===== config.mk =====
export PLATFORM = asap7
export DESIGN_NAME = texq_arbiter
export DESIGN_NICKNAME = d
export VERILOG_FILES = /design/src/rtl/rbz_texq_pkg.sv /design/src/rtl/texq_bitseq.sv /design/src/rtl/texq_arbiter.sv
export SDC_FILE = /design/constraint.sdc
export NUM_CORES = 1
export LEC_CHECK = 0
export BUFFER_PORTS_ARGS = -buffer_cell BUFx2_ASAP7_75t_R
export CORE_MARGIN = 1.5
export CORE_UTILIZATION = 58
export CORNER = WC
export CTS_CLUSTER_DIAMETER = 30
export CTS_CLUSTER_SIZE = 40
export DETAILED_ROUTE_END_ITERATION = 8
export PLACE_DENSITY = 0.79
export SYNTH_ARGS = -nofsm -noshare
export SYNTH_HDL_FRONTEND = slang
export SYNTH_SLANG_ARGS = --single-unit

===== constraint.sdc =====
# times in ps, capacitances in fF
create_clock -name i_clk -period 407 [get_ports i_clk]
set_input_delay 61.05 -clock i_clk [delete_from_list [all_inputs] [get_ports i_clk]]
set_output_delay 61.05 -clock i_clk [all_outputs]
set_load 2 [all_outputs]

===== src/rtl/rbz_texq_pkg.sv =====
// Shared types and constants for the texture-flash arbiter and its bit sequencer.
package rbz_texq_pkg;

    typedef enum logic [2:0] {
        StIdle,
        StGrant,
        StCmd,
        StAddr,
        StDummy,
        StData,
        StDone
    } texq_state_e;

    localparam logic [7:0]  RD_CMD_DEFAULT = 8'h6B;
    localparam int unsigned CMD_BITS       = 8;
    localparam int unsigned DATA_NIBBLES   = 2;

    localparam logic PORT_A = 1'b0;
    localparam logic PORT_B = 1'b1;

    // Phase counters hold "SCLK cycles remaining minus one".
    function automatic logic [7:0] len_m1(input int unsigned n);
        return 8'(n - 1);
    endfunction

endpackage


===== src/rtl/texq_bitseq.sv =====
// SCLK phase generator, per-phase SCLK down-counter and MSB-first command/address shifter.
module texq_bitseq
    import rbz_texq_pkg::*;
#(
    parameter int unsigned WORD_W = 32
) (
    input  logic              i_clk,
    input  logic              i_reset,
    input  logic              i_start,
    input  logic [WORD_W-1:0] i_word,
    input  logic              i_run,
    input  logic              i_shift,
    input  logic [7:0]        i_next_len,
    output logic              o_sclk,
    output logic              o_bit,
    output logic              o_last
);

    logic              phase_q;
    logic [7:0]        cnt_q;
    logic [WORD_W-1:0] shreg_q;

    always_ff @(posedge i_clk) begin
        if (i_reset) begin
            phase_q <= 1'b0;
            cnt_q   <= '0;
            shreg_q <= '0;
        end else begin
            if (i_run) begin
                phase_q <= ~phase_q;
            end else begin
                phase_q <= 1'b0;
            end

            if (i_start) begin
                cnt_q   <= len_m1(CMD_BITS);
                shreg_q <= i_word;
            end else if (i_run && phase_q) begin
                // The edge that ends phase H closes one SCLK cycle.
                cnt_q <= (cnt_q == '0) ? i_next_len : cnt_q - 8'd1;
                if (i_shift) begin
                    shreg_q <= {shreg_q[WORD_W-2:0], 1'b0};
                end
            end
        end
    end

    assign o_sclk = phase_q;
    assign o_bit  = shreg_q[WORD_W-1];
    assign o_last = i_run & phase_q & (cnt_q == '0);

endmodule


===== src/rtl/texq_arbiter.sv =====
// Two-port arbiter sequencing quad-output fast reads on the texture SPI flash.
// Define TEXQ_RR_EN for round-robin tie-breaking; otherwise port A has fixed priority.
module texq_arbiter
    import rbz_texq_pkg::*;
#(
    parameter int unsigned ADDR_W    = 24,
    parameter logic [7:0]  RD_CMD    = RD_CMD_DEFAULT,
    parameter int unsigned DUMMY_CYC = 8
) (
    input  logic              i_clk,
    input  logic              i_reset,
    input  logic              i_enable,
    input  logic              i_a_req,
    input  logic [ADDR_W-1:0] i_a_addr,
    output logic              o_a_ack,
    input  logic              i_b_req,
    input  logic [ADDR_W-1:0] i_b_addr,
    output logic              o_b_ack,
    output logic [7:0]        o_rdata,
    output logic              o_busy,
    output logic              o_tex_csb,
    output logic              o_tex_sclk,
    output logic              o_tex_oeb0,
    output logic              o_tex_out0,
    input  logic [3:0]        i_tex_in
);

    localparam int unsigned WORD_W = CMD_BITS + ADDR_W;

    texq_state_e       state_q;
    logic              win_q;
    logic [ADDR_W-1:0] addr_q;
    logic [3:0]        nib_q;
    logic [7:0]        rdata_q;
    logic              a_ack_q;
    logic              b_ack_q;
    logic              busy_q;
    logic              csb_q;
    logic              oeb0_q;

    logic       grant;
    logic       pick_b;
    logic       run;
    logic       shift;
    logic       last;
    logic       sclk;
    logic [7:0] next_len;

    assign grant = i_enable & (i_a_req | i_b_req);

`ifdef TEXQ_RR_EN
    logic last_win_q;

    // On a tie the port that did not win last time goes next.
    always_comb pick_b = i_b_req & (~i_a_req | (last_win_q == PORT_A));

    always_ff @(posedge i_clk) begin
        if (i_reset) begin
            last_win_q <= PORT_B;
        end else if (state_q == StIdle && grant) begin
            last_win_q <= pick_b;
        end
    end
`else
    always_comb pick_b = i_b_req & ~i_a_req;
`endif

    assign run   = (state_q == StCmd) || (state_q == StAddr) ||
                   (state_q == StDummy) || (state_q == StData);
    assign shift = (state_q == StCmd) || (state_q == StAddr);

    always_comb begin
        next_len = '0;
        case (state_q)
            StCmd:   next_len = len_m1(ADDR_W);
            StAddr:  next_len = len_m1(DUMMY_CYC);
            StDummy: next_len = len_m1(DATA_NIBBLES);
            default: next_len = '0;
        endcase
    end

    texq_bitseq #(
        .WORD_W(WORD_W)
    ) u_bitseq (
        .i_clk     (i_clk),
        .i_reset   (i_reset),
        .i_start   (state_q == StGrant),
        .i_word    ({RD_CMD, addr_q}),
        .i_run     (run),
        .i_shift   (shift),
        .i_next_len(next_len),
        .o_sclk    (sclk),
        .o_bit     (o_tex_out0),
        .o_last    (last)
    );

    always_ff @(posedge i_clk) begin
        if (i_reset) begin
            state_q <= StIdle;
            win_q   <= PORT_A;
            addr_q  <= '0;
            nib_q   <= '0;
            rdata_q <= '0;
            a_ack_q <= 1'b0;
            b_ack_q <= 1'b0;
            busy_q  <= 1'b0;
            csb_q   <= 1'b1;
            oeb0_q  <= 1'b1;
        end else begin
            a_ack_q <= 1'b0;
            b_ack_q <= 1'b0;
            case (state_q)
                StIdle: begin
                    if (grant) begin
                        state_q <= StGrant;
                        win_q   <= pick_b;
                        addr_q  <= pick_b ? i_b_addr : i_a_addr;
                        busy_q  <= 1'b1;
                        csb_q   <= 1'b0;
                        oeb0_q  <= 1'b0;
                    end
                end
                StGrant: state_q <= StCmd;
                StCmd: begin
                    if (last) state_q <= StAddr;
                end
                StAddr: begin
                    if (last) begin
                        state_q <= StDummy;
                        oeb0_q  <= 1'b1;
                    end
                end
                StDummy: begin
                    if (last) state_q <= StData;
                end
                StData: begin
                    if (sclk) begin
                        if (last) begin
                            state_q <= StDone;
                            rdata_q <= {nib_q, i_tex_in};
                            csb_q   <= 1'b1;
                            a_ack_q <= (win_q == PORT_A);
                            b_ack_q <= (win_q == PORT_B);
                        end else begin
                            nib_q <= i_tex_in;
                        end
                    end
                end
                StDone: begin
                    state_q <= StIdle;
                    busy_q  <= 1'b0;
                end
                default: state_q <= StIdle;
            endcase
        end
    end

    assign o_a_ack    = a_ack_q;
    assign o_b_ack    = b_ack_q;
    assign o_rdata    = rdata_q;
    assign o_busy     = busy_q;
    assign o_tex_csb  = csb_q;
    assign o_tex_sclk = sclk;
    assign o_tex_oeb0 = oeb0_q;

endmodule

Word-level counts from Yosys, hierarchy flattened:

Cells that the tools add are included.

* add/sub/neg operators: 1
* equal/unequal tests: 12
* multiplexer cells: 22
* bitwise logic cells: 11
* reductions and logical operators: 23

Operators with widths (number)
* $mux W31: 3
* $mux W24: 1
* $mux W3: 8
* $pmux W3 S6: 1
* $pmux W5 S3: 1
* $ne A2 B2 Y1 const B: 5
* $reduce_bool A2 Y1: 5
* $eq A3 B3 Y1 const B: 3
* $reduce_and A3 Y1: 3
* $logic_not A8 Y1: 1
* $mux W8: 1
* $reduce_and A2 Y1: 4
* $sub A8 B1 Y8 const B: 1
* $eq A3 B2 Y1 const B: 2
* $not A1 Y1: 6
* $pmux W1 S2: 3
* $reduce_and A6 Y1: 1
* $and A1 B1 Y1: 4
* $mux W1: 4
* $reduce_and A4 Y1: 1
* $reduce_or A2 Y1: 2
* $reduce_or A4 Y1: 1
* $eq A3 B1 Y1 const B: 1
* $logic_not A3 Y1: 1
* other kinds (4): 6

* register bits after elaboration: 86
* bits of input ports: 57
* output and inout bits: 15
* word-level logic and storage cells: 84

Depth between registers and ports, before layout:

Gate-level depths: netlist of run 1.

* depth in word-level cells: 9
* gate-level depth with buffers: 7
* gate-level depth less buffers: 4

Hierarchy:

Synthesis of run 1 repeated with hierarchy kept, for this count alone.

* cells, all modules: 518
* area, all modules: 66.441 um^2

By module, submodules not included
* texq_arbiter: times used 1, cells an instance 309, area each 35.750 um^2, seq. area each 13.122 um^2
* texq_bitseq: times used 1, cells an instance 209, area each 30.691 um^2, seq. area each 11.956 um^2

Least setup slack after synthesis of run 1:

No wires, ideal clock.

* path kind: register -> register
* from: register state_q[1]
* to: register nib_q[0]
* library setup time: 7.9 ps
* arrival time: 375.8 ps
* required time: 399.1 ps
* path slack: 23.3 ps
* stages on the path, launching flop included: 8
* buffers on the path: 3
* clock period less this slack: 383.7 ps
* cells stage by stage: DFFHQNx1 > BUFx12f > INVx6 > OR4x1 > BUFx6f > OR3x1 > OA211x2 > BUFx6f

* longest elaborated chain between the ends: 8

Ends and longest elaborated chain
* start: declaration: RTL line texq_arbiter.sv:30 `texq_state_e state_q;`
* start signal: assignment: RTL line texq_arbiter.sv:99 `state_q <= StIdle;`
* start signal: assignment: RTL line texq_arbiter.sv:115 `state_q <= StGrant;`
* start signal: assignment: RTL line texq_arbiter.sv:123 `StGrant: state_q <= StCmd;`
* $eq A3 B2 Y1: RTL line texq_arbiter.sv:68 `assign run = (state_q == StCmd) || (state_q == StAddr) ||`
* $logic_or A1 B1 Y1 (2 in series): RTL line texq_arbiter.sv:68
* $logic_or A1 B1 Y1: RTL line texq_arbiter.sv:69 `(state_q == StDummy) || (state_q == StData);`
* $and A1 B1 Y1 (2 in series): RTL line texq_bitseq.sv:50 `assign o_last = i_run & phase_q & (cnt_q == '0);`
* $not A1 Y1 (no source line)
* $reduce_and A3 Y1 (no source line) (*)
* end signal: assignment: RTL line texq_arbiter.sv:145 `nib_q <= i_tex_in;`
* end: declaration: RTL line texq_arbiter.sv:33 `logic [3:0] nib_q;`

Mark *: on every way between the ends. The rest lies on a longest branch, timed or not.
A chain may end at the register's enable or synchronous reset.

Worst setup path in the final report of run 1:

* from: register u_bitseq.cnt_q[2]
* to: register rdata_q[7], in the netlist o_rdata[7]

* longest elaborated chain between the ends: 3

Ends and longest elaborated chain
* start: declaration: RTL line texq_bitseq.sv:20 `logic [7:0] cnt_q;`
* start signal: assignment: RTL line texq_bitseq.sv:36 `cnt_q <= len_m1(CMD_BITS);`
* start signal: assignment: RTL line texq_bitseq.sv:40 `cnt_q <= (cnt_q == '0) ? i_next_len : cnt_q - 8'd1;`
* $logic_not A8 Y1: RTL line texq_bitseq.sv:50
* $and A1 B1 Y1: RTL line texq_bitseq.sv:50
* $reduce_and A3 Y1 (no source line)
* end signal: assignment: RTL line texq_arbiter.sv:140 `rdata_q <= {nib_q, i_tex_in};`
* end: declaration: RTL line texq_arbiter.sv:34 `logic [7:0] rdata_q;`

No other way between the ends.

==> flow_summary_export.csv, run 1 <==
group,metric,value,unit
place,gp_congestion,0.5572,
critical_path,end_kind,"flip-flop",
layout,diodes,0,
critical_path,worstPathRequired,497,ps
power,peakVddDrop,3.456,mV
detailed_routing,dr_wl_m4,124,um
power,p_switching,0.1435,mW
sta,setup_tns,0,ps
clock_network,h-tree-depth,3,
power,power_frac_comb,21.9,%
detailed_routing,drtPass1Iterations,4,
power,power.leakage,906.6,nW
floorplanning,die-height,13.71,um
sta,worstMarginPinSlew,246.1,ps
critical_path,cpPeakStageDelay,103,ps
run,max_cap_violations,0,
critical_path,critPathLaunch,"u_bitseq.cnt_q[2]$_SDFFE_PP0P_",
layout,post-route-util,63.97,%
power,power.density,7353,nW/um^2
clock_network,cts.sinks,86,
clock_network,post-cts-setup-buffers,0,
sta,fmax,2578,MHz
sta,hold_viol,0,
layout,drive_gt1_share,37.20,%
power,total_power,0.5296,mW
detailed_routing,ant_nets,0,
floorplanning,ios,72,
critical_path,path_class,"flip-flop to flip-flop",
synthesis,syn-num-nets,574,
grt,gr-total-overflow,0,
floorplanning,rows,39,
detailed_routing,totalWireLength,1.162,mm
floorplanning,fp.dieW,13.71,um
clock_network,clkSlewWorstSetupHoldPaths,43,ps
critical_path,critical_path.max_fanout,11,
critical_path,worstReg2RegStart,"u_bitseq.cnt_q[2]$_SDFFE_PP0P_",
detailed_routing,dr_total_vias,4568,
sta,hold_ws,13.52,ps
synthesis,netlist_area,66.51,um^2
synthesis,yosys_warnings,1,
sta,worst_slack,19.16,ps
power,pwr-share-clk,33.7,%
layout,postLayoutCellArea,72.03,um^2
sta,rsz0062_at_grt,"no",
detailed_routing,m3_length,538,um
floorplanning,coreArea,112.6,um^2
synthesis,netlist_instances,517,
critical_path,rr_endpoint,"o_rdata[7]$_SDFFE_PP0P_",
grt,grt_pass1_vias,4196,
synthesis,synthTopCellsByArea,"DFFHQNx1, BUFx2, OA211x2",
grt,track_usage,7.468,%
clock_network,cts_tree,"done",
clock_network,cts_buffers,9,
power,swShare,27.09,%
grt,grt_max_degree,38,
place,place_inst,605,
outcome,outcome,"complete, no violations",
detailed_routing,wl_m2,457,um
critical_path,endpoint,"o_rdata[7]$_SDFFE_PP0P_",
power,power_frac_seq,44.4,%
sta,min_period,387.8,ps
synthesis,synth-seq-area-share,37.70,%
synthesis,netlist.area_leader.share,37.70,%
synthesis,avgSynthCellArea,0.1287,um^2
clock_network,clkLatencyLatePin,94,ps
critical_path,ff2ff_setup_slack,19,ps
detailed_routing,first_iter_violations,213,
detailed_routing,route.detailed.drc,0,
detailed_routing,via_per_inst,7.356,
sta,slew_viol_final,0,
layout,final_cells,621,
sta,maxSlewHeadroom,23.11,%
place,io_buffers,71,
place,place_area,69.08,um^2
sta,fin_crit_sh,95.29,%
layout,multi_input_area,32.69,um^2
sta,setup_viol,0,
sta,clock_skew,6.877,ps
layout,fin_nets,595,
clock_network,clock_path_buffers,2,
place,dp.final_hpwl,834,um
critical_path,reg2regPathDepth,4,
critical_path,startpoint_type,"flip-flop",
detailed_routing,wire_per_inst,1.871,um
layout,syn_to_final_growth,8.286,%
floorplanning,start_util,59.08,%
critical_path,crit_chain,"AND4x1 > NAND2x1 > NOR2x2 > OA211x2",
synthesis,synth_top_cell_by_area,"DFFHQNx1",
critical_path,crit_arrival,478,ps
grt,grt_pass1_wl,1.944,mm
layout,regArea,25.11,um^2
power,internal_power,0.3852,mW
clock_network,root_buffer,"BUFx4",
floorplanning,die_area,187.9,um^2
layout,nFillCells,578,
clock_network,hold_buffers,0,
worst_hold_path,hp-class,"primary input to flip-flop",
critical_path,slowest_stage,"DFFHQNx1",
synthesis,synth-seq-cells,86,
synthesis,synth.distinct_cells,29,
place,dp_slack,9.475,ps
[power groups by stage]
stage	registers (mW)	logic (mW)	clock network, mW
final	0.235	0.116	0.179
after global placement	0.243	0.113	0
after CTS	0.235	0.115	0.180
after detailed placement	0.243	0.115	0
after global routing	0.236	0.122	0.185
after floorplan	0.242	0.106	0
[metal layers]
| metal | vias up | GRT usage, % | part of all wire (%) |
|---|---|---|---|
| M3 | 259 | 13.67 | 46 |
| M4 | 47 | 3.319 | 11 |
| M1 | 1843 | - | - |
| M6 | 0 | 0 | 0 |
| M5 | 0 | 2.223 | 3.6 |
| M7 | - | 0 | 0 |
| M2 | 2419 | 17.42 | 39 |
[cell type report]
cell class | instances | area share, %
multi-input cells | 312 | 45.38
flip-flops and latches | 86 | 34.86
repair buffers | 97 | 10.57
clock buffers | 14 | 3.664
well taps | 78 | 3.158
inverters | 32 | 2.065
clock inverters | 2 | 0.3036
[synthesized netlist by cell type]
| cell | number |
|---|---|
| NAND2x2 | 1 |
| AOI21x1 | 36 |
| OR2x2 | 25 |
| NOR2x1 | 6 |
| BUFx2 | 71 |
| OR4x1 | 2 |
| OR3x1 | 17 |
| BUFx6f | 10 |
| AOI221x1 | 2 |
| NAND3x1 | 1 |
| DFFHQNx1 | 86 |
| OA21x2 | 6 |
| AO32x1 | 1 |
| INVx6 | 1 |
| NAND2x1 | 35 |
| XOR2x2 | 2 |
| AO31x2 | 2 |
| AND3x1 | 35 |
| AO221x1 | 23 |
| AO21x1 | 35 |
| INVx1 | 31 |
| OAI21x1 | 1 |
| AND2x2 | 4 |
| XNOR2x2 | 4 |
| BUFx3 | 5 |
| OA211x2 | 40 |
| BUFx12f | 1 |
| AND5x1 | 1 |
| AND4x1 | 33 |
[cell usage in the layout (no fill, tap or decap), drive strengths merged, types with 2 or more instances in the layout]
cell type,n
AO221,23
AOI221,2
OA21,6
OR2,25
AND4,33
OA211,40
DFFHQN,86
AND2,4
BUF,111
XNOR2,4
AO21,35
OR4,2
INV,34
AND3,35
AO31,2
NOR2,6
NAND2,36
OR3,17
XOR2,2
AOI21,36
[critical path: cells and delay by family, from the launching register on]
family             cells  cell delay (ps)
and+or+nand+nor        3              212
AOI/OAI and AO/OA      1               64
DFF                    1              103
[worst min-delay path by stage]
| stage | endpoint | slack [ps] | from | cells after the start |
|---|---|---|---|---|
| floorplan | o_a_ack$_SDFF_PP0_ | 85 | win_q$_SDFFE_PP0P_ | 1 |
| global route | win_q$_SDFFE_PP0P_ | 11 | i_enable | 3 |
| detailed placement | u_bitseq.cnt_q[7]$_SDFFE_PP0P_ | 92 | u_bitseq.cnt_q[7]$_SDFFE_PP0P_ | 2 |
| finish | win_q$_SDFFE_PP0P_ | 14 | i_enable | 3 |
| global placement | o_a_ack$_SDFF_PP0_ | 90 | win_q$_SDFFE_PP0P_ | 1 |
| CTS | win_q$_SDFFE_PP0P_ | 13 | i_enable | 3 |
[registers in the layout (all words and copies together), names as in the netlist]
signal and cells:
o_tex_oeb0 1, u_bitseq.shreg_q 32, o_b_ack 1, win_q 1
o_busy 1, u_bitseq.cnt_q 8, u_bitseq.o_sclk 1, nib_q 4
o_tex_csb 1, o_rdata 8, state_q 3, addr_q 24
o_a_ack 1
[logic make-up (layout without fill, tap and decap cells)]
family,Yosys count,in the layout,synth area share (%)
compound gates,146,146,25.56
xor+xnor,6,6,1.447
buf+inv,119,145,13.24
flops,86,86,37.70
simple gates,160,160,22.05
[what timing repair did]
| action | CTS | global route |
|---|---|---|
| endpoints found under the setup margin | 0 | 11 |
| endpoints found under the hold margin | 0 | 0 |
| resized for setup | 0 | 3 |
Power figures use the tool's default switching activity.
==> inputs of run 2 (changes only) <==
--- a/config.mk
+++ b/config.mk
@@ -13,5 +13,5 @@
 export CTS_CLUSTER_SIZE = 40
 export DETAILED_ROUTE_END_ITERATION = 8
-export PLACE_DENSITY = 0.79
+export PLACE_DENSITY = 0.85
 export SYNTH_ARGS = -nofsm -noshare
 export SYNTH_HDL_FRONTEND = slang
==> constraint.sdc (replaced) <==
# times in ps, capacitances in fF
create_clock -name i_clk -period 407 [get_ports i_clk]
set_input_delay 122.1 -clock i_clk [delete_from_list [all_inputs] [get_ports i_clk]]
set_output_delay 122.1 -clock i_clk [all_outputs]
set_load 2 [all_outputs]
==> run 2 against run 1 <==
Die area stayed put. Highest routed layer unchanged. Sequential share of layout area increased by 0.36 points. Critical path depth is 1 higher. Largest cell class unchanged. Final area is 1.0% lower. Hold slack gained 55 ps. Flip-flop and latch count unchanged. Clock power shrank 26%. Fmax fell by 2.4%. Clock-buffer cell count fell by 4. Worst setup slack worse by 9.5 ps. Critical endpoint is now u_bitseq.shreg_q[8]$_SDFFE_PP0P_. Cell count is the same.
==> flow_summary_export.csv, run 2 (synthesis results as in run 1) <==
group,metric,value,unit
sta,setup_viol,0,
place,place_inst,601,
power,power.leakage,883.3,nW
critical_path,end_kind,"flip-flop",
layout,diodes,0,
layout,syn_to_final_growth,7.168,%
layout,reg.largest.list,"u_bitseq.shreg_q x32, addr_q x24",
clock_network,h-tree-depth,3,
detailed_routing,first_iter_violations,189,
sta,maxSlewHeadroom,47.10,%
detailed_routing,wire_per_inst,1.892,um
critical_path,path_buf_inv,2,
floorplanning,rows,39,
layout,nFillCells,566,
detailed_routing,ant_nets,0,
sta,clock_skew,7.159,ps
power,power_frac_seq,48.8,%
sta,worstMarginPinSlew,169.3,ps
grt,gr-total-overflow,0,
place,gp_congestion,0.5434,
sta,hold_ws,68.64,ps
layout,fin_nets,595,
clock_network,cts.sinks,86,
detailed_routing,route.detailed.drc,0,
grt,grt_pass1_wl,1.946,mm
power,pwr-share-clk,27.6,%
power,power.density,6772,nW/um^2
layout,top_register,"u_bitseq.shreg_q",
layout,layout_common_cells,"BUFx2, DFFHQNx1, OA211x2",
critical_path,path_class,"flip-flop to flip-flop",
layout,final_cells,621,
floorplanning,die_area,187.9,um^2
layout,drive_gt1_share,37.20,%
grt,grt_max_degree,52,
critical_path,crit_chain,"BUFx2 > OR3x1 > BUFx5 > AO221x1 > AOI21x1",
worst_hold_path,hp-class,"primary input to flip-flop",
clock_network,clock_path_buffers,2,
sta,hold_viol,0,
power,swShare,30.48,%
run,max_cap_violations,0,
critical_path,worstPathRequired,476,ps
floorplanning,coreArea,112.6,um^2
power,power_frac_comb,23.6,%
detailed_routing,drtPass1Iterations,4,
sta,slew_viol_final,0,
place,dp.final_hpwl,822.5,um
power,peakVddDrop,2.917,mV
power,p_switching,0.1472,mW
critical_path,crit_family,"flip-flops",
layout,final_common_cell,"BUFx2",
critical_path,crit_arrival,466,ps
clock_network,root_buffer,"BUFx4",
critical_path,critical_path.max_fanout,35,
sta,fmax,2517,MHz
outcome,outcome,"complete, no violations",
clock_network,cts_buffers,9,
clock_network,clkSlewWorstSetupHoldPaths,44,ps
critical_path,cpPeakStageDelay,128,ps
grt,track_usage,7.479,%
floorplanning,fp.dieW,13.71,um
sta,rsz0062_at_grt,"no",
detailed_routing,dr_total_vias,4642,
clock_network,cts_tree,"done",
sta,min_period,397.4,ps
floorplanning,die-height,13.71,um
detailed_routing,totalWireLength,1.175,mm
critical_path,slowest_stage,"DFFHQNx2",
floorplanning,start_util,59.08,%
grt,grt_pass1_vias,4248,
place,io_buffers,71,
critical_path,startpoint_type,"flip-flop",
detailed_routing,via_per_inst,7.475,
clock_network,clkLatencyLatePin,96,ps
layout,largest_register_ffs,32,
sta,fin_crit_sh,97.63,%
floorplanning,ios,72,
sta,setup_tns,0,ps
power,internal_power,0.3347,mW
## run 2: changes by cell type in the layout (fill, tap and decap cells not counted), sizes merged
| cell | delta |
|---|---|
| CKINVDC | +1 |
| BUF | -4 |
| INV | +3 |
## run 2: worst register-to-register path: stages (launching register included)
cell	delay, ps
DFFHQNx2	128
BUFx2	49
OR3x1	45
BUFx5	61
AO221x1	67
AOI21x1	21
## run 2: power groups by stage
stage	logic (mW)	registers, mW	clock network [mW]
5_1_grt	0.120	0.236	0.140
6_report	0.114	0.235	0.133
3_3_place_gp	0.111	0.244	0
3_5_place_dp	0.112	0.244	0
2_1_floorplan	0.106	0.242	0
4_1_cts	0.113	0.235	0.134
## run 2: metrics by stage
step	cell area, um^2	setup WS [ps]	power [mW]	utilization (%)
3_5_place_dp	68.72	11.24	0.3560	61.03
6_report	71.28	9.637	0.4827	63.31
4_1_cts	70.99	6.009	0.4821	63.05
5_1_grt	71.28	1.531	0.4961	63.31
2_1_floorplan	66.51	14.20	0.3476	-
3_3_place_gp	68.72	16.47	0.3544	61.03
## run 2: worst paths after layout
check                                             start                               end  slack (ps)  depth (start not counted)
worst max-delay path            state_q[1]$_SDFFE_PP0P_  u_bitseq.shreg_q[8]$_SDFFE_PP0P_          10                          5
worst min-delay path                           i_enable                win_q$_SDFFE_PP0P_          69                          3
worst max register to register  state_q[1]$_SDFFE_PP0P_  u_bitseq.shreg_q[8]$_SDFFE_PP0P_          10                          5
worst min register to register       win_q$_SDFFE_PP0P_                o_a_ack$_SDFF_PP0_          91                          1
## run 2: what timing repair did
item,4_1_cts,5_1_grt
setup endpoints to repair,1,12
setup buffers,1,3
hold buffers,0,0
resized for setup,1,2
pin swaps,0,0
gates cloned,0,0
## run 2: final cells by class
type	count	area (um^2)	share of cell area, %
Clock buffer	10	1.356	1.902
Clock inverter	6	0.8311	1.166
Sequential cell	86	25.11	35.22
Tap cell	78	2.274	3.191
Inverter	32	1.487	2.086
Timing Repair Buffer	97	7.538	10.57
Multi-Input combinational cell	312	32.69	45.86
## run 2: metal layers
metal  vias up  share of wire (%)  track usage [%]  wire [um]
M1        1843                  -                -          -
M2        2483                 40            17.46        468
M3         268                 47            13.59        549
M4          48                9.4            2.618        111
M5           0                3.9            3.069         46
M6           0                  0                0          0
M7           -                  0                0          0
